<file path="config.mk">
export PLATFORM = ihp-sg13g2
export DESIGN_NAME = jtag_host
export DESIGN_NICKNAME = d
export VERILOG_FILES = /design/src/rtl/jtag_host.sv
export SDC_FILE = /design/constraint.sdc
export NUM_CORES = 1
export LEC_CHECK = 0
export BUFFER_PORTS_ARGS = -buffer_cell sg13g2_buf_2
export CAP_MARGIN = 20
export CORE_ASPECT_RATIO = 0.7
export CORE_UTILIZATION = 31
export CTS_CLUSTER_SIZE = 8
export DETAILED_ROUTE_END_ITERATION = 6
export PLACE_DENSITY = 0.46
export SLEW_MARGIN = 20
export SYNTH_ARGS = -nofsm -noshare
export SYNTH_HDL_FRONTEND = slang
export SYNTH_SLANG_ARGS = --single-unit
</file>
<file path="constraint.sdc">
create_clock -name clk -period 2.51 [get_ports clk]
set_clock_uncertainty 0.2 [all_clocks]
set_input_delay 0.251 -clock clk [delete_from_list [all_inputs] [get_ports clk]]
set_output_delay 0.251 -clock clk [all_outputs]
set_load 0.005 [all_outputs]
</file>
<file path="src/rtl/jtag_host.sv">
// -----------------------------------------------------------------------------
// jtag_host
// Host-side JTAG scan engine. Walks a target TAP from Run-Test/Idle through
// one IR or DR scan per request and back, generating TCK from clk.
//
// Optional feature macro: JTAG_HOST_TLR_CMD_EN
//   defined   : 'tlr' in IDLE runs the 6-bit Test-Logic-Reset sequence and
//               pulses 'done' at its end.
//   undefined : 'tlr' is ignored; TLR only runs after reset release.
//
// Ports
//   clk, rst_n          system clock, async active-low reset
//   start, ir_sel, len,  scan request (IR/DR select, bit count 1..32, TDI
//   data_in              payload shifted LSB first)
//   tlr                 Test-Logic-Reset request (see macro above)
//   busy, done          sequence in progress / one-cycle completion pulse
//   data_out            captured TDO, bit i = i-th captured bit
//   TCK, TMS, TDI, TDO  JTAG pins
//   o_dbg_state         current FSM state (state_t encoding)
//
// Handshake: 'start' (and 'tlr') are single-cycle requests sampled on the
// clk edge; a request is taken only in a cycle where busy=0, otherwise it is
// dropped. busy rises the cycle after acceptance; done pulses for one cycle
// in the same cycle busy falls, and a new request may be accepted then.
// -----------------------------------------------------------------------------
module jtag_host #(
  parameter int CLK_DIV = 2
) (
  input  logic        clk,
  input  logic        rst_n,
  input  logic        start,
  input  logic        ir_sel,
  input  logic [5:0]  len,
  input  logic [31:0] data_in,
  input  logic        tlr,
  output logic        busy,
  output logic        done,
  output logic [31:0] data_out,
  output logic        TCK,
  output logic        TMS,
  output logic        TDI,
  input  logic        TDO,
  output logic [2:0]  o_dbg_state
);

  typedef enum logic [2:0] {
    S_IDLE  = 3'd0,
    S_TLR   = 3'd1,
    S_HDR   = 3'd2,
    S_SHIFT = 3'd3,
    S_TAIL  = 3'd4
  } state_t;

  localparam int DW = (CLK_DIV > 1) ? $clog2(CLK_DIV) : 1;
  localparam logic [DW-1:0] DIV_MAX = DW'(CLK_DIV - 1);

  state_t      r_state, w_state_nxt;
  logic [4:0]  r_cnt, w_cnt_nxt;
  logic [DW-1:0] r_div;
  logic        r_tck, r_tms, r_tdi, r_done;
  logic [31:0] r_data_out, r_data;
  logic        r_ir, r_tlr_cmd;
  logic [4:0]  r_last;
  logic        w_tms_nxt, w_tdi_nxt, w_done_nxt;
  logic        w_accept, w_tlr_go, w_tlr_req;
  logic        w_div_wrap, w_tck_rise, w_bit_end;
  logic [4:0]  w_hdr_last, w_last_in;

`ifdef JTAG_HOST_TLR_CMD_EN
  assign w_tlr_req = tlr;
`else
  // Port kept for a uniform interface; the request is masked off.
  assign w_tlr_req = tlr & 1'b0;
`endif

  // Index of the last shift bit; len above 32 clamps to 32 (len=32 wraps
  // its low five bits to 0, so 0-1 gives 31 as well).
  assign w_last_in  = (len > 6'd32) ? 5'd31 : (len[4:0] - 5'd1);
  assign w_hdr_last = r_ir ? 5'd3 : 5'd2;

  // A bit is a low half then a high half; the wrap out of the low half is
  // the TCK rising edge (TDO sample), the wrap out of the high half ends it.
  assign w_div_wrap = (r_state != S_IDLE) && (r_div == DIV_MAX);
  assign w_tck_rise = w_div_wrap && !r_tck;
  assign w_bit_end  = w_div_wrap && r_tck;

  // Next-state / next-pin logic
  always_comb begin
    w_state_nxt = r_state;
    w_cnt_nxt   = r_cnt;
    w_done_nxt  = 1'b0;
    w_accept    = 1'b0;
    w_tlr_go    = 1'b0;
    case (r_state)
      S_IDLE: begin
        if (w_tlr_req) begin
          w_state_nxt = S_TLR;
          w_cnt_nxt   = 5'd0;
          w_tlr_go    = 1'b1;
        end else if (start && (len != 6'd0)) begin
          w_state_nxt = S_HDR;
          w_cnt_nxt   = 5'd0;
          w_accept    = 1'b1;
        end
      end
      S_TLR: if (w_bit_end) begin
        if (r_cnt == 5'd5) begin
          w_state_nxt = S_IDLE;
          w_done_nxt  = r_tlr_cmd;  // silent after the power-on sequence
        end else begin
          w_cnt_nxt = r_cnt + 5'd1;
        end
      end
      S_HDR: if (w_bit_end) begin
        if (r_cnt == w_hdr_last) begin
          w_state_nxt = S_SHIFT;
          w_cnt_nxt   = 5'd0;
        end else begin
          w_cnt_nxt = r_cnt + 5'd1;
        end
      end
      S_SHIFT: if (w_bit_end) begin
        if (r_cnt == r_last) begin
          w_state_nxt = S_TAIL;
          w_cnt_nxt   = 5'd0;
        end else begin
          w_cnt_nxt = r_cnt + 5'd1;
        end
      end
      S_TAIL: if (w_bit_end) begin
        if (r_cnt == 5'd1) begin
          w_state_nxt = S_IDLE;
          w_done_nxt  = 1'b1;
        end else begin
          w_cnt_nxt = r_cnt + 5'd1;
        end
      end
      default: w_state_nxt = S_IDLE;
    endcase

    // Pins are registered from the next state so they change exactly at the
    // falling edge / first cycle of a sequence. r_ir and r_data may still be
    // stale on the accept edge, which is harmless: header bit 0 is TMS=1 for
    // both scan types and TDI is 0 outside SHIFT.
    w_tms_nxt = 1'b0;
    w_tdi_nxt = 1'b0;
    case (w_state_nxt)
      S_TLR:   w_tms_nxt = (w_cnt_nxt < 5'd5);
      S_HDR:   w_tms_nxt = (w_cnt_nxt == 5'd0) || (r_ir && (w_cnt_nxt == 5'd1));
      S_SHIFT: begin
        w_tms_nxt = (w_cnt_nxt == r_last);
        w_tdi_nxt = r_data[w_cnt_nxt];
      end
      S_TAIL:  w_tms_nxt = (w_cnt_nxt == 5'd0);
      default: w_tms_nxt = 1'b0;
    endcase
  end

  // State register; reset lands in the TLR sequence so it replays on release.
  always_ff @(posedge clk or negedge rst_n) begin
    if (!rst_n) begin
      r_state <= S_TLR;
      r_cnt   <= 5'd0;
    end else begin
      r_state <= w_state_nxt;
      r_cnt   <= w_cnt_nxt;
    end
  end

  // TCK divider, pins and capture datapath
  always_ff @(posedge clk or negedge rst_n) begin
    if (!rst_n) begin
      r_div      <= '0;
      r_tck      <= 1'b0;
      r_tms      <= 1'b1;
      r_tdi      <= 1'b0;
      r_done     <= 1'b0;
      r_data_out <= '0;
      r_data     <= '0;
      r_ir       <= 1'b0;
      r_last     <= 5'd0;
      r_tlr_cmd  <= 1'b0;
    end else begin
      r_tms  <= w_tms_nxt;
      r_tdi  <= w_tdi_nxt;
      r_done <= w_done_nxt;
      if (r_state == S_IDLE) begin
        r_div <= '0;
        r_tck <= 1'b0;
      end else if (w_div_wrap) begin
        r_div <= '0;
        r_tck <= ~r_tck;
      end else begin
        r_div <= r_div + DW'(1);
      end
      if (w_accept) begin
        r_data     <= data_in;
        r_ir       <= ir_sel;
        r_last     <= w_last_in;
        r_data_out <= '0;
      end else if ((r_state == S_SHIFT) && w_tck_rise) begin
        r_data_out[r_cnt] <= TDO;
      end
      if (w_tlr_go) begin
        r_tlr_cmd <= 1'b1;
      end else if (r_state == S_IDLE) begin
        r_tlr_cmd <= 1'b0;
      end
    end
  end

  assign busy        = (r_state != S_IDLE);
  assign done        = r_done;
  assign data_out    = r_data_out;
  assign TCK         = r_tck;
  assign TMS         = r_tms;
  assign TDI         = r_tdi;
  assign o_dbg_state = r_state;

endmodule
</file>
; ---- After elaboration in Yosys (flattened, before gate mapping)
; Index checks and enable logic that the tools add are counted.
[word_totals]
register_bits = 83
latchBits = 0
ram_bits = 0
mem_bits_ro = 0
word_cells = 89
memories = 0
[classes]
addsub = 3
n_mul = 0
div_mod_pow = 0
magnitude_cmp = 5
eq_ne = 14
shifts = 0
n_mux = 40
bitwise = 1
n_reduce_logical = 15
[ops]
columns = op, count
row1 = $mux W32, 2
row2 = $mux W5, 10
row3 = $bwmux W32, 1
row4 = $mux W3, 9
row5 = $pmux W5 S5, 1
row6 = $pmux W3 S5, 1
row7 = $mux W1, 13
row8 = $eq A3 B2 Y1 const B, 4
row9 = $lt A5 B6 Y1 const B, 2
row10 = $eq A5 B1 Y1 const B, 2
row11 = $eq A5 B5 Y1, 2
row12 = $logic_and A1 B1 Y1, 7
row13 = $eq A3 B1 Y1 const B, 2
row14 = $eq A3 B3 Y1 const B, 2
row15 = $gt A6 B6 Y1 const B, 1
row16 = $reduce_bool A6 Y1, 1
row17 = $add A5 B1 Y5 const B, 1
row18 = $bmux W1 S5, 1
row19 = $demux W1 S5, 1
row20 = $eq A5 B2 Y1, 1
row21 = $eq A5 B3 Y1 const B, 1
row22 = $ge A5 B1 Y1 const B, 1
row23 = $logic_not A5 Y1, 1
row24 = $lt A5 B3 Y1 const B, 1
row25 = 9 further kinds, 10

; ---- Logic depth before layout (Yosys ltp)
; Gate-level depths: netlist (run 1).
[depth]
word_depth = 9
ltp_mapped = 13

; ---- Worst setup path after synthesis (run 1)
; Ideal clock, no wire load.
[synth_path]
path_kind = reg-to-reg
startpoint = register r_cnt[4]
endpoint = register r_tdi, in the netlist TDI
arrival_ps = 1459
required_ps = 2182
path_slack_ps = 723
path_stages_with_launch = 14
n_path_buf = 3
period_less_slack_ps = 1787
path_cell_list = dfrbpq_1 buf_16 or2_1 buf_4 nor4_2 o21ai_1 nor3_2 or2_2 inv_8 buf_16 mux2_1 a221oi_1 a21oi_1 o21ai_1
[synth_via]
elab_chain_len = 7
word_cells_on_any_way = 28
[synth_rtl]
columns = item, line_no
row1 = from (decl), 58  ; logic [4:0] r_cnt, w_cnt_nxt;
row2 = from (signal assigned), 166  ; r_cnt <= w_cnt_nxt;
row3 = $eq A5 B1 Y1 (tied with other cells), 131  ; if (r_cnt == 5'd1) begin
row4 = $mux W5 (on tied branches) (2 in a row), -
row5 = $pmux W5 S5 (*), 94  ; case (r_state)
row6 = net w_cnt_nxt[0], 58
row7 = $bmux W1 S5 (*), 152  ; w_tdi_nxt = r_data[w_cnt_nxt];
row8 = $mux W1 (implied by the code) (*), 152
row9 = $mux W1 (*), 147  ; case (w_state_nxt)
row10 = net w_tdi_nxt, 64  ; logic w_tms_nxt, w_tdi_nxt, w_done_nxt;
row11 = to (signal assigned), 185  ; r_tdi <= w_tdi_nxt;
row12 = to (decl), 60  ; logic r_tck, r_tms, r_tdi, r_done;
; Mark *: on every way through the listed nets, which the timed path passes. The rest lies on a longest branch. The select of a mux whose other input is x is not followed.
; A chain may end at the register's enable or synchronous reset.

; ---- Final worst setup path (run 1)
[layout_path]
startpoint = register r_cnt[3]
endpoint = register r_tdi, in the netlist TDI
[layout_via]
elab_chain_len = 7
word_cells_on_any_way = 28
[layout_rtl]
columns = item, line_no
row1 = $add A5 B1 Y5 (tied with other cells), -
row2 = $mux W5 (on tied branches) (2 in a row), -
row3 = $pmux W5 S5, 94
row4 = $bmux W1 S5, 152
row5 = $mux W1 (implied by the code), 152
row6 = $mux W1 (*), 147
row7 = net w_tdi_nxt, 64
; Marked as above.

==> impl_results.html, run 1 <==
<table>
<tr><th>Metric</th><th>Value</th></tr>
<tr><th colspan="2">Die</th></tr>
<tr><td>Core Box Area</td><td>25,700 µm²</td></tr>
<tr><td>Starting utilization of the core area</td><td>0.320</td></tr>
<tr><td>Row count</td><td>35</td></tr>
<tr><td>Die Footprint</td><td>39,400 µm²</td></tr>
<tr><td>Height of the chip</td><td>171 µm</td></tr>
<tr><td>Number of I/O pins</td><td>84</td></tr>
<tr><td>Tap cells</td><td>0</td></tr>
<tr><td>Die X-Extent</td><td>230 µm</td></tr>
<tr><th colspan="2">Final layout</th></tr>
<tr><td>Fill cell count</td><td>1,596</td></tr>
<tr><td>Fraction of layout instances using a drive strength above 1</td><td>0.178</td></tr>
<tr><td>Area added between synthesis and finish</td><td>25.1%</td></tr>
<tr><td>Total number of nets in the final design</td><td>661</td></tr>
<tr><td>Most frequent cells in the layout</td><td>buf_2 (85), dfrbpq_1 (83), o21ai_1 (48)</td></tr>
<tr><td>Post-route non-filler standard cell count</td><td>628</td></tr>
<tr><td>Most common cell after layout, fill and taps aside</td><td>buf_2</td></tr>
<tr><td>Finished layout cell area</td><td>10,300 µm²</td></tr>
<tr><td>Antenna diode count</td><td>0</td></tr>
<tr><th colspan="2">Place</th></tr>
<tr><td>Number of cells in the design after placement</td><td>564</td></tr>
<tr><td>Final HPWL from detailed placement</td><td>14.0 mm</td></tr>
<tr><td>Number of I/O port buffers</td><td>82</td></tr>
<tr><td>Final GP Congestion</td><td>0.489</td></tr>
<tr><td>Cell area after placement</td><td>8920 µm²</td></tr>
<tr><th colspan="2">STA</th></tr>
<tr><td>Number of pins exceeding their max-slew limit in the final report</td><td>0</td></tr>
<tr><td>Unrepaired setup endpoints after global routing</td><td>false</td></tr>
<tr><td>Final critical delay including setup and external delays</td><td>2.13 ns</td></tr>
<tr><td>Setup-failing EPs final</td><td>0</td></tr>
<tr><td>Number of max-fanout violations in the final report</td><td>1</td></tr>
<tr><td>Final total negative setup slack</td><td>0 ns</td></tr>
<tr><td>Fmax</td><td>470 MHz</td></tr>
<tr><td>Number of hold-slack violations in the final timing report</td><td>0</td></tr>
<tr><td>Worst-margin pin slew</td><td>0.373 ns</td></tr>
<tr><td>Fraction of the cycle the final worst path needs</td><td>0.848</td></tr>
<tr><td>Max_slew headroom</td><td>0.851</td></tr>
<tr><th colspan="2">Logic synthesis</th></tr>
<tr><td>Primary FF master, synth</td><td>dfrbpq_1</td></tr>
<tr><td>Part of the Yosys area used for sequential elements</td><td>0.494</td></tr>
<tr><td>Count of mapped cells out of synthesis</td><td>471</td></tr>
<tr><td>Post-synthesis sequential element count</td><td>83</td></tr>
<tr><td>Post-Syn Area</td><td>8230 µm²</td></tr>
<tr><td>Yosys warning total</td><td>1</td></tr>
<tr><td>Syn nets</td><td>515</td></tr>
<tr><td>Number of library cell types mapped by synthesis</td><td>35</td></tr>
<tr><td>Post-synthesis average cell area</td><td>17.5 µm²</td></tr>
<tr><th colspan="2">Outcome</th></tr>
<tr><td>Failing checks</td><td>max-fanout violations</td></tr>
<tr><td>Run status</td><td>finished with violations</td></tr>
<tr><th colspan="2">Route</th></tr>
<tr><td>Total wire length</td><td>17.9 mm</td></tr>
<tr><td>Vias/cell</td><td>5.92</td></tr>
<tr><td>Pre-Repair DR Iteration Count</td><td>4</td></tr>
<tr><td>Routed length per instance</td><td>28.5 µm</td></tr>
<tr><td>Vias</td><td>3,720</td></tr>
<tr><td>DRC viols</td><td>0</td></tr>
<tr><td>First DRT Iteration DRCs</td><td>161</td></tr>
<tr><td>Number of antenna-violating nets in the routed design</td><td>0</td></tr>
<tr><th colspan="2">Clock network</th></tr>
<tr><td>Library cell used as clock root buffer</td><td>buf_8</td></tr>
<tr><td>Number of sinks driven by the clock tree</td><td>83</td></tr>
<tr><td>Clock Latency Late Sink</td><td>0.30 ns</td></tr>
<tr><td>CTS tree</td><td>done</td></tr>
<tr><td>Maximum buffer depth of the clock tree</td><td>2</td></tr>
<tr><td>Total of cells resized after clock tree synthesis</td><td>0</td></tr>
<tr><td>Clock transition at path regs</td><td>0.03 ns</td></tr>
<tr><td>Number of H-tree levels</td><td>4</td></tr>
<tr><td>CTS buffer count</td><td>17</td></tr>
<tr><td>Hold buffer count at cts</td><td>34</td></tr>
<tr><td>Number of setup buffers added after CTS</td><td>0</td></tr>
<tr><th colspan="2">Critical path</th></tr>
<tr><td>WP data arrival</td><td>2.11 ns</td></tr>
<tr><td>Type of the worst setup path</td><td>flop to flop</td></tr>
<tr><td>Endpoint type of the worst setup path</td><td>flop</td></tr>
<tr><td>Critical-path maximum fanout</td><td>7</td></tr>
<tr><td>Kind of launch point of the worst setup path</td><td>flop</td></tr>
<tr><td>Worst Path Required</td><td>2.49 ns</td></tr>
<tr><th colspan="2">Power</th></tr>
<tr><td>Net switching share of the total power</td><td>0.250</td></tr>
<tr><td>Proportion of power drawn by combinational gates</td><td>0.246</td></tr>
<tr><td>Peak supply drop</td><td>4.29 mV</td></tr>
<tr><td>Switching power summed over all nets</td><td>1.17 mW</td></tr>
<tr><td>Internal Pwr Total</td><td>3.53 mW</td></tr>
<tr><td>Fraction of power consumed by sequential logic</td><td>0.451</td></tr>
<tr><td>Clock group share of total power</td><td>0.302</td></tr>
<tr><td>Static leakage</td><td>1030 nW</td></tr>
<tr><td>Power density over the cells</td><td>457 nW/µm²</td></tr>
<tr><th colspan="2">GRT</th></tr>
<tr><td>Antenna violations before repair</td><td>0</td></tr>
<tr><td>Number of global-route vias before repair</td><td>4,153</td></tr>
<tr><td>Global-route wire length before repair</td><td>28.4 mm</td></tr>
<tr><td>Maximum number of pins on one net before global-route repair</td><td>17</td></tr>
<tr><td>GRT Residual Overflow</td><td>0</td></tr>
<tr><td>Global Route Usage Sum</td><td>0.0632</td></tr>
<tr><th colspan="2">Run</th></tr>
<tr><td>Maximum Capacitance Violations</td><td>0</td></tr>
<tr><th colspan="2">Worst hold path</th></tr>
<tr><td>Path type of the worst min-delay path</td><td>input pin to flop</td></tr>
</table>
## logic make-up (layout without fill, tap and decap cells)
family,Yosys count,count (layout),share of synthesized area
flops,83,83,0.494
buf+inv,58,215,0.0652
compound gates,93,93,0.108
xor+xnor,17,17,0.0300
simple gates,172,172,0.183
mux,48,48,0.120
## worst max-delay path: stages (launching register included)
cell and delay (ns):
dfrbpq_1 0.25, or2_1 0.22, nor4_2 0.23, o21ai_1 0.14, nor3_2 0.15, or2_2 0.17, inv_8 0.05, buf_1 0.12
mux2_1 0.14, mux4_1 0.20, a22oi_1 0.09, o21ai_1 0.05
## power groups by stage
stage	clock, mW	combinational [mW]	sequential, mW
3_3_place_gp	0	1.13	2.14
5_1_grt	1.50	1.29	2.15
2_1_floorplan	0	0.889	2.10
4_1_cts	1.45	1.18	2.13
6_report	1.42	1.16	2.12
3_5_place_dp	0	1.14	2.14
## area by class of cell
| cell class | count | area [µm²] | share of cell area |
|---|---|---|---|
| clock buffers | 17 | 749 | 0.0728 |
| clock inverters | 13 | 70.8 | 0.00687 |
| inverters | 19 | 116 | 0.0113 |
| multi-input cells | 330 | 3630 | 0.352 |
| flip-flops and latches | 83 | 4070 | 0.395 |
| repair buffers | 166 | 1670 | 0.162 |
## layer usage
metal / routed length [µm] / part of all wire / track usage
Metal2: 8650 / 0.48 / 0.135
Metal4: 252 / 0.014 / 0.00146
Metal5: 0 / 0 / 0
Metal3: 9020 / 0.50 / 0.118
## registers in the layout, summed over array words and instances, names as in the netlist, 3 cells and up
name / flops
r_cnt: 5
r_data: 32
data_out: 32
r_last: 5
o_dbg_state: 3
## synth_stat cells, types with 6 or more instances
library cell,count,area [µm²]
a21oi_1,34,308
o21ai_1,48,435
buf_1,23,167
inv_1,18,98.0
mux4_1,6,229
nand4_1,14,152
nand3_1,13,118
mux2_1,42,762
and2_1,14,127
or2_1,6,54.4
nor2_1,43,312
nand2_1,40,290
xnor2_1,8,116
nor2b_1,8,72.6
dfrbpq_1,83,4070
nand2b_1,9,81.6
buf_2,9,81.6
xor2_1,9,131
nor3_1,11,99.8
## path summary, 6_finish.rpt
check	to	depth (start not counted)	start	slack, ns
max	TDI	11	r_cnt[3]	0.38
min	r_last[4]	3	len[5]	0.02
max reg2reg	TDI	11	r_cnt[3]	0.38
min reg2reg	r_data[10]	2	r_data[10]	0.11
max in group asynchronous	data_out[27]	3	rst_n	1.53
min in group asynchronous	r_data[27]	2	rst_n	0.20
## per-stage QoR
stage                     utilization  power [mW]  worst slack [ns]  hold slack [ns]
after floorplan                     -        2.99             0.723           0.0784
after global placement          0.347        3.27             0.303           0.0931
after detailed placement        0.347        3.29             0.265           0.0962
after CTS                       0.400        4.76             0.368         0.000451
after global routing            0.400        4.94             0.199           0.0113
final                           0.400        4.71             0.382           0.0169
Power figures use the tool's default switching activity.
==> run 2, diff against run 1 <==
--- a/config.mk
+++ b/config.mk
@@ -11,7 +11,7 @@
 export CORE_UTILIZATION = 31
 export CTS_CLUSTER_SIZE = 8
 export DETAILED_ROUTE_END_ITERATION = 6
-export PLACE_DENSITY = 0.46
+export PLACE_DENSITY = 0.48
 export SLEW_MARGIN = 20
 export SYNTH_ARGS = -nofsm -noshare
 export SYNTH_HDL_FRONTEND = slang
==> constraint.sdc (replaced) <==
create_clock -name clk -period 1.85 [get_ports clk]
set_clock_uncertainty 0.2 [all_clocks]
set_input_delay 0.185 -clock clk [delete_from_list [all_inputs] [get_ports clk]]
set_output_delay 0.185 -clock clk [all_outputs]
set_load 0.005 [all_outputs]
==> impl_results.html, run 2 (synthesis results as in run 1) <==
<table>
<tr><th>Metric</th><th>Value</th></tr>
<tr><th colspan="2">Outcome</th></tr>
<tr><td>Run status</td><td>finished with violations</td></tr>
<tr><td>Failing checks</td><td>max-fanout violations, negative setup slack</td></tr>
<tr><th colspan="2">STA</th></tr>
<tr><td>Unrepaired setup endpoints after global routing</td><td>true</td></tr>
<tr><td>Fraction of the cycle the final worst path needs</td><td>1.00</td></tr>
<tr><td>Minimum setup slack in the final design</td><td>-0.00174 ns</td></tr>
<tr><td>Final critical delay including setup and external delays</td><td>1.85 ns</td></tr>
<tr><td>Setup-failing EPs final</td><td>1</td></tr>
<tr><td>Minimum hold slack</td><td>0.0285 ns</td></tr>
<tr><td>Fmax</td><td>540 MHz</td></tr>
<tr><td>Number of pins exceeding their max-slew limit in the final report</td><td>0</td></tr>
<tr><td>Number of max-fanout violations in the final report</td><td>1</td></tr>
<tr><td>Worst-margin pin slew</td><td>0.253 ns</td></tr>
<tr><td>Number of hold-slack violations in the final timing report</td><td>0</td></tr>
<tr><td>Max_slew headroom</td><td>0.899</td></tr>
<tr><th colspan="2">Critical path</th></tr>
<tr><td>Timing endpoint of the critical path</td><td>TDI</td></tr>
<tr><td>WP data arrival</td><td>1.83 ns</td></tr>
<tr><td>Number of cells traversed by the worst register-to-register path</td><td>12</td></tr>
<tr><td>Critical-path cell with the highest stage delay</td><td>dfrbpq_2</td></tr>
<tr><td>Endpoint type of the worst setup path</td><td>flop</td></tr>
<tr><td>R2r endpoint</td><td>TDI</td></tr>
<tr><td>Reg2reg start</td><td>o_dbg_state[2]</td></tr>
<tr><td>Type of the worst setup path</td><td>flop to flop</td></tr>
<tr><td>Kind of launch point of the worst setup path</td><td>flop</td></tr>
<tr><td>Flop2flop setup slack</td><td>-0.002 ns</td></tr>
<tr><td>Ordered cell list for the critical path</td><td>buf_2 &gt; nand2b_1 &gt; nand4_1 &gt; o21ai_1 &gt; nor3_2 &gt; or2_2 &gt; inv_8 &gt; buf_2 &gt; mux2_1 &gt; mux4_1 &gt; a22oi_1 &gt; o21ai_1</td></tr>
<tr><td>Worst Path Required</td><td>1.82 ns</td></tr>
<tr><td>Largest stage delay on the critical path</td><td>0.21 ns</td></tr>
<tr><td>Critical Path Source</td><td>o_dbg_state[2]</td></tr>
<tr><td>Critical-path maximum fanout</td><td>7</td></tr>
<tr><th colspan="2">Power</th></tr>
<tr><td>Total power of the final layout</td><td>6.71 mW</td></tr>
<tr><td>Static leakage</td><td>979 nW</td></tr>
<tr><td>Peak supply drop</td><td>14.9 mV</td></tr>
<tr><td>Power density over the cells</td><td>604 nW/µm²</td></tr>
<tr><th colspan="2">Final layout</th></tr>
<tr><td>Total number of nets in the final design</td><td>750</td></tr>
<tr><td>Antenna diode count</td><td>0</td></tr>
<tr><td>Fraction of layout instances using a drive strength above 1</td><td>0.225</td></tr>
<tr><td>Most frequent cells in the layout</td><td>buf_2 (108), buf_1 (108), dfrbpq_1 (73)</td></tr>
<tr><td>Fill cell count</td><td>1,604</td></tr>
<tr><td>Area taken by flip-flops and latches</td><td>4080 µm²</td></tr>
<tr><td>Area of the multi-input gates</td><td>3680 µm²</td></tr>
<tr><td>Area added between synthesis and finish</td><td>35.0%</td></tr>
<tr><th colspan="2">Worst hold path</th></tr>
<tr><td>Worst hold stages</td><td>4</td></tr>
<tr><td>Path type of the worst min-delay path</td><td>input pin to flop</td></tr>
<tr><th colspan="2">Route</th></tr>
<tr><td>Total wire length</td><td>18.8 mm</td></tr>
<tr><td>Number of antenna-violating nets in the routed design</td><td>0</td></tr>
<tr><td>First DRT Iteration DRCs</td><td>173</td></tr>
<tr><td>Vias/cell</td><td>5.65</td></tr>
<tr><td>Sum of routed wire segments on Metal2</td><td>9.19 mm</td></tr>
<tr><td>DRC viols</td><td>0</td></tr>
<tr><td>Metal4 wire length</td><td>110 µm</td></tr>
<tr><td>Routed length per instance</td><td>26.3 µm</td></tr>
<tr><td>Routed wl Metal3</td><td>9.54 mm</td></tr>
<tr><td>Vias</td><td>4,052</td></tr>
<tr><td>Pre-Repair DR Iteration Count</td><td>4</td></tr>
<tr><th colspan="2">Place</th></tr>
<tr><td>Final GP Congestion</td><td>0.497</td></tr>
<tr><td>Final HPWL from detailed placement</td><td>14.8 mm</td></tr>
<tr><td>Number of I/O port buffers</td><td>82</td></tr>
<tr><th colspan="2">GRT</th></tr>
<tr><td>Global Route Usage Sum</td><td>0.0655</td></tr>
<tr><td>Antenna violations before repair</td><td>0</td></tr>
<tr><td>GRT Residual Overflow</td><td>0</td></tr>
<tr><td>Number of global-route vias before repair</td><td>4,545</td></tr>
<tr><td>Global-route wire length before repair</td><td>29.3 mm</td></tr>
<tr><td>Maximum number of pins on one net before global-route repair</td><td>17</td></tr>
<tr><th colspan="2">Clock network</th></tr>
<tr><td>Clock Latency Late Sink</td><td>0.30 ns</td></tr>
<tr><td>CTS buffer count</td><td>17</td></tr>
<tr><td>Maximum buffer depth of the clock tree</td><td>2</td></tr>
<tr><td>Number of H-tree levels</td><td>4</td></tr>
<tr><td>Number of sinks driven by the clock tree</td><td>83</td></tr>
<tr><td>Clock transition at path regs</td><td>0.03 ns</td></tr>
<tr><td>CTS tree</td><td>done</td></tr>
<tr><td>Library cell used as clock root buffer</td><td>buf_8</td></tr>
<tr><th colspan="2">Die</th></tr>
<tr><td>Starting utilization of the core area</td><td>0.320</td></tr>
<tr><td>Number of I/O pins</td><td>84</td></tr>
<tr><td>Core Box Area</td><td>25,700 µm²</td></tr>
<tr><td>Height of the chip</td><td>171 µm</td></tr>
<tr><td>Die X-Extent</td><td>230 µm</td></tr>
<tr><td>Row count</td><td>35</td></tr>
<tr><td>Die Footprint</td><td>39,400 µm²</td></tr>
<tr><td>Tap cells</td><td>0</td></tr>
<tr><th colspan="2">Run</th></tr>
<tr><td>Maximum Capacitance Violations</td><td>0</td></tr>
</table>
-- run 2: through the flow --
step / setup TNS (ns) / setup slack (ns) / util / std cells / area, µm²
after floorplan: 0 / 0.0630 / - / 471 / 8230
after global routing: -0.199 / -0.126 / 0.432 / 717 / 11100
after detailed placement: -0.0838 / -0.0436 / 0.372 / 643 / 9560
after global placement: -0.0545 / -0.0405 / 0.372 / 643 / 9560
after CTS: 0 / 0.00219 / 0.429 / 711 / 11000
final: -0.00174 / -0.00174 / 0.432 / 717 / 11100
-- run 2: cell type report --
cell class / instances / area share
sequential: 83 / 0.367
timing repair buffer: 255 / 0.217
inverter: 19 / 0.0104
clock inverter: 13 / 0.00637
multi-input combinational: 330 / 0.331
clock buffer: 17 / 0.0674
-- run 2: worst max-delay path, delay by kind of cell, from the launching register on --
family	cells	cell delay, ns
AO/OA/AOI/OAI	3	0.25
flip-flops	1	0.21
buffers and inverters	3	0.23
AND/OR/NAND/NOR	4	0.46
multiplexers	2	0.37
-- run 2: report_power, final --
group          switching, mW  internal (mW)
combinational          0.938          0.965
sequential             0.127           2.75
clock                  0.613           1.32
-- run 2: repair_timing --
action	4_1_cts	5_1_grt
setup buffers	3	6
hold buffers	35	0
endpoints found under the setup margin	2	4
resized for setup	20	13
pin swaps	12	12
cloned	0	0
hold endpoints to repair	38	0
-- run 2: worst min path at each step --
| stage | from | slack (ns) | to |
|---|---|---|---|
| 2_1_floorplan | rst_n | 0.08 | TCK |
| 3_3_place_gp | data_out[9] | 0.1 | data_out[9] |
| 3_5_place_dp | r_data[1] | 0.1 | r_data[1] |
| 4_1_cts | len[4] | 0.008 | r_last[4] |
| 5_1_grt | len[4] | 0.02 | r_last[4] |
| 6_report | len[4] | 0.03 | r_last[4] |
-- run 2: routing by layer --
| layer | up-vias | share of wire | track usage |
|---|---|---|---|
| Metal5 | - | 0 | 0 |
| Metal4 | 0 | 0.0058 | 0 |
| Metal3 | 31 | 0.51 | 0.123 |
| Metal2 | 1845 | 0.49 | 0.140 |
| Metal1 | 2176 | - | - |
==> run 3, diff against run 2 <==
--- a/config.mk
+++ b/config.mk
@@ -8,6 +8,7 @@
 export BUFFER_PORTS_ARGS = -buffer_cell sg13g2_buf_2
 export CAP_MARGIN = 20
 export CORE_ASPECT_RATIO = 0.7
+export CORE_MARGIN = 17
 export CORE_UTILIZATION = 31
 export CTS_CLUSTER_SIZE = 8
 export DETAILED_ROUTE_END_ITERATION = 6
==> impl_results.html, run 3 (synthesis results as in run 1) <==
<table>
<tr><th>Metric</th><th>Value</th></tr>
<tr><th colspan="2">Route</th></tr>
<tr><td>Pre-Repair DR Iteration Count</td><td>4</td></tr>
<tr><td>Total wire length</td><td>19.1 mm</td></tr>
<tr><td>Routed length per instance</td><td>26.5 µm</td></tr>
<tr><td>Number of antenna-violating nets in the routed design</td><td>0</td></tr>
<tr><td>DRC viols</td><td>0</td></tr>
<tr><td>Vias/cell</td><td>5.67</td></tr>
<tr><td>Vias</td><td>4,078</td></tr>
<tr><td>First DRT Iteration DRCs</td><td>176</td></tr>
<tr><th colspan="2">Critical path</th></tr>
<tr><td>Largest stage delay on the critical path</td><td>0.20 ns</td></tr>
<tr><td>Top cell by count, worst path</td><td>o21ai_1</td></tr>
<tr><td>Critical Path Source</td><td>TCK</td></tr>
<tr><td>Critical-path maximum fanout</td><td>8</td></tr>
<tr><td>WP data arrival</td><td>1.81 ns</td></tr>
<tr><td>Ordered cell list for the critical path</td><td>and2_2 &gt; nand4_1 &gt; buf_1 &gt; o21ai_1 &gt; nor3_2 &gt; or2_2 &gt; inv_8 &gt; buf_16 &gt; mux2_1 &gt; a221oi_1 &gt; a21oi_2 &gt; o21ai_1</td></tr>
<tr><td>Type of the worst setup path</td><td>flop to flop</td></tr>
<tr><td>Kind of launch point of the worst setup path</td><td>flop</td></tr>
<tr><td>Critical path buffers and inverters</td><td>3</td></tr>
<tr><td>Critical-path cell with the highest stage delay</td><td>dfrbpq_2</td></tr>
<tr><td>Reg2reg start</td><td>TCK</td></tr>
<tr><td>R2r endpoint</td><td>TDI</td></tr>
<tr><td>Flop2flop setup slack</td><td>0.0008 ns</td></tr>
<tr><td>Total stage count of the critical path</td><td>12</td></tr>
<tr><td>Timing endpoint of the critical path</td><td>TDI</td></tr>
<tr><td>Worst Path Required</td><td>1.81 ns</td></tr>
<tr><td>Cell type group with the largest total delay on the critical path</td><td>simple AND/OR/NAND/NOR gates</td></tr>
<tr><td>Endpoint type of the worst setup path</td><td>flop</td></tr>
<tr><td>Number of cells traversed by the worst register-to-register path</td><td>12</td></tr>
<tr><th colspan="2">Power</th></tr>
<tr><td>Static leakage</td><td>981 nW</td></tr>
<tr><td>Peak supply drop</td><td>6.78 mV</td></tr>
<tr><td>Power density over the cells</td><td>602 nW/µm²</td></tr>
<tr><td>Total power of the final layout</td><td>6.77 mW</td></tr>
<tr><th colspan="2">Clock network</th></tr>
<tr><td>CTS buffer count</td><td>17</td></tr>
<tr><td>Maximum buffer depth of the clock tree</td><td>2</td></tr>
<tr><td>Library cell used as clock root buffer</td><td>buf_8</td></tr>
<tr><td>CTS tree</td><td>done</td></tr>
<tr><td>Clock Latency Late Sink</td><td>0.30 ns</td></tr>
<tr><td>Number of sinks driven by the clock tree</td><td>83</td></tr>
<tr><td>Number of H-tree levels</td><td>4</td></tr>
<tr><td>Clock transition at path regs</td><td>0.03 ns</td></tr>
<tr><th colspan="2">Die</th></tr>
<tr><td>Core Box Area</td><td>25,700 µm²</td></tr>
<tr><td>Starting utilization of the core area</td><td>0.320</td></tr>
<tr><td>Tap cells</td><td>0</td></tr>
<tr><td>Die Footprint</td><td>39,000 µm²</td></tr>
<tr><td>Row count</td><td>35</td></tr>
<tr><td>Height of the chip</td><td>170 µm</td></tr>
<tr><td>Die X-Extent</td><td>229 µm</td></tr>
<tr><td>Number of I/O pins</td><td>84</td></tr>
<tr><th colspan="2">Final layout</th></tr>
<tr><td>Fill cell count</td><td>1,562</td></tr>
<tr><td>Area added between synthesis and finish</td><td>36.6%</td></tr>
<tr><td>Most frequent cells in the layout</td><td>buf_1 (113), buf_2 (94), dfrbpq_1 (73)</td></tr>
<tr><td>Fraction of layout instances using a drive strength above 1</td><td>0.216</td></tr>
<tr><td>Total number of nets in the final design</td><td>752</td></tr>
<tr><td>Antenna diode count</td><td>0</td></tr>
<tr><td>Most common cell after layout, fill and taps aside</td><td>buf_1</td></tr>
<tr><th colspan="2">STA</th></tr>
<tr><td>Number of pins exceeding their max-slew limit in the final report</td><td>0</td></tr>
<tr><td>Setup-failing EPs final</td><td>0</td></tr>
<tr><td>Final critical delay including setup and external delays</td><td>1.85 ns</td></tr>
<tr><td>Fraction of the cycle the final worst path needs</td><td>1.00</td></tr>
<tr><td>Unrepaired setup endpoints after global routing</td><td>true</td></tr>
<tr><td>Max_slew headroom</td><td>0.906</td></tr>
<tr><td>Fmax</td><td>541 MHz</td></tr>
<tr><td>Worst-margin pin slew</td><td>0.236 ns</td></tr>
<tr><td>Number of hold-slack violations in the final timing report</td><td>0</td></tr>
<tr><td>Final total negative setup slack</td><td>0 ns</td></tr>
<tr><td>Minimum hold slack</td><td>0.0215 ns</td></tr>
<tr><td>Number of max-fanout violations in the final report</td><td>1</td></tr>
<tr><th colspan="2">Outcome</th></tr>
<tr><td>Failing checks</td><td>max-fanout violations</td></tr>
<tr><td>Run status</td><td>finished with violations</td></tr>
<tr><th colspan="2">GRT</th></tr>
<tr><td>GR Metal2 Demand/Resource</td><td>0.140</td></tr>
<tr><td>Peak-usage layer in the global routing report</td><td>Metal2</td></tr>
<tr><td>GRT Residual Overflow</td><td>0</td></tr>
<tr><td>Global-route wire length before repair</td><td>29.4 mm</td></tr>
<tr><td>Global Route Metal4 Usage</td><td>0</td></tr>
<tr><td>Number of global-route vias before repair</td><td>4,533</td></tr>
<tr><td>Maximum number of pins on one net before global-route repair</td><td>17</td></tr>
<tr><td>Global Route Usage Sum</td><td>0.0654</td></tr>
<tr><td>Grt Metal3 use</td><td>0.123</td></tr>
<tr><td>Antenna violations before repair</td><td>0</td></tr>
<tr><th colspan="2">Run</th></tr>
<tr><td>Maximum Capacitance Violations</td><td>0</td></tr>
<tr><th colspan="2">Place</th></tr>
<tr><td>Number of I/O port buffers</td><td>82</td></tr>
<tr><td>Final GP Congestion</td><td>0.491</td></tr>
<tr><td>Final HPWL from detailed placement</td><td>14.7 mm</td></tr>
<tr><th colspan="2">Worst hold path</th></tr>
<tr><td>Path type of the worst min-delay path</td><td>input pin to flop</td></tr>
</table>
==> run 3: cell types whose count changed in the layout (fill, tap and decap cells not counted), sizes merged <==
cell and change:
dlygate4sd3 +2
==> run 3: worst min-delay path by stage <==
stage	startpoint	end	slack, ns	depth (start not counted)
final	len[3]	r_last[3]	0.02	4
after global routing	len[3]	r_last[3]	0.04	4
after CTS	len[3]	r_last[3]	0.02	4
after detailed placement	r_data[0]	r_data[0]	0.1	2
after global placement	r_data[1]	r_data[1]	0.1	2
after floorplan	rst_n	TCK	0.08	0
==> run 3: tightest hold or removal path, stage by stage <==
cell     delay (ns)
buf_2          0.06
nor2b_1        0.10
nor3_1         0.04
o21ai_1        0.07
==> run 3: metrics by stage <==
step	cell area (µm²)	worst slack, ns	std cells	utilization
5_1_grt	11200	-0.120	719	0.437
3_5_place_dp	9570	-0.0735	634	0.372
4_1_cts	11000	0.00359	705	0.429
3_3_place_gp	9570	-0.0357	634	0.372
6_report	11200	0.000768	719	0.437
2_1_floorplan	8230	0.0630	471	-
==> run 3: power breakdown <==
| part | internal [mW] | switching (mW) |
|---|---|---|
| Clock | 1.31 | 0.603 |
| Sequential | 2.75 | 0.124 |
| Combinational | 1.03 | 0.944 |
==> run 3: cell type report <==
type	count	area, µm²	share of cell area
inverter	19	118	0.0105
multi-input combinational	330	3670	0.327
clock buffer	17	749	0.0666
clock inverter	13	70.8	0.00629
timing repair buffer	257	2550	0.227
sequential	83	4080	0.363
==> run 3: routing by layer <==
| layer | vias up | wire [µm] |
|---|---|---|
| Metal3 | 37 | 9380 |
| Metal1 | 2188 | - |
| Metal5 | - | 25 |
| Metal2 | 1849 | 9510 |
| Metal4 | 4 | 152 |
==> run 3: timing repair <==
item,in CTS,in global routing
gates resized for setup,7,22
setup endpoints to repair,2,17
pin swaps,11,19
hold buffers,37,0
setup buffers,5,14
endpoints found under the hold margin,45,0
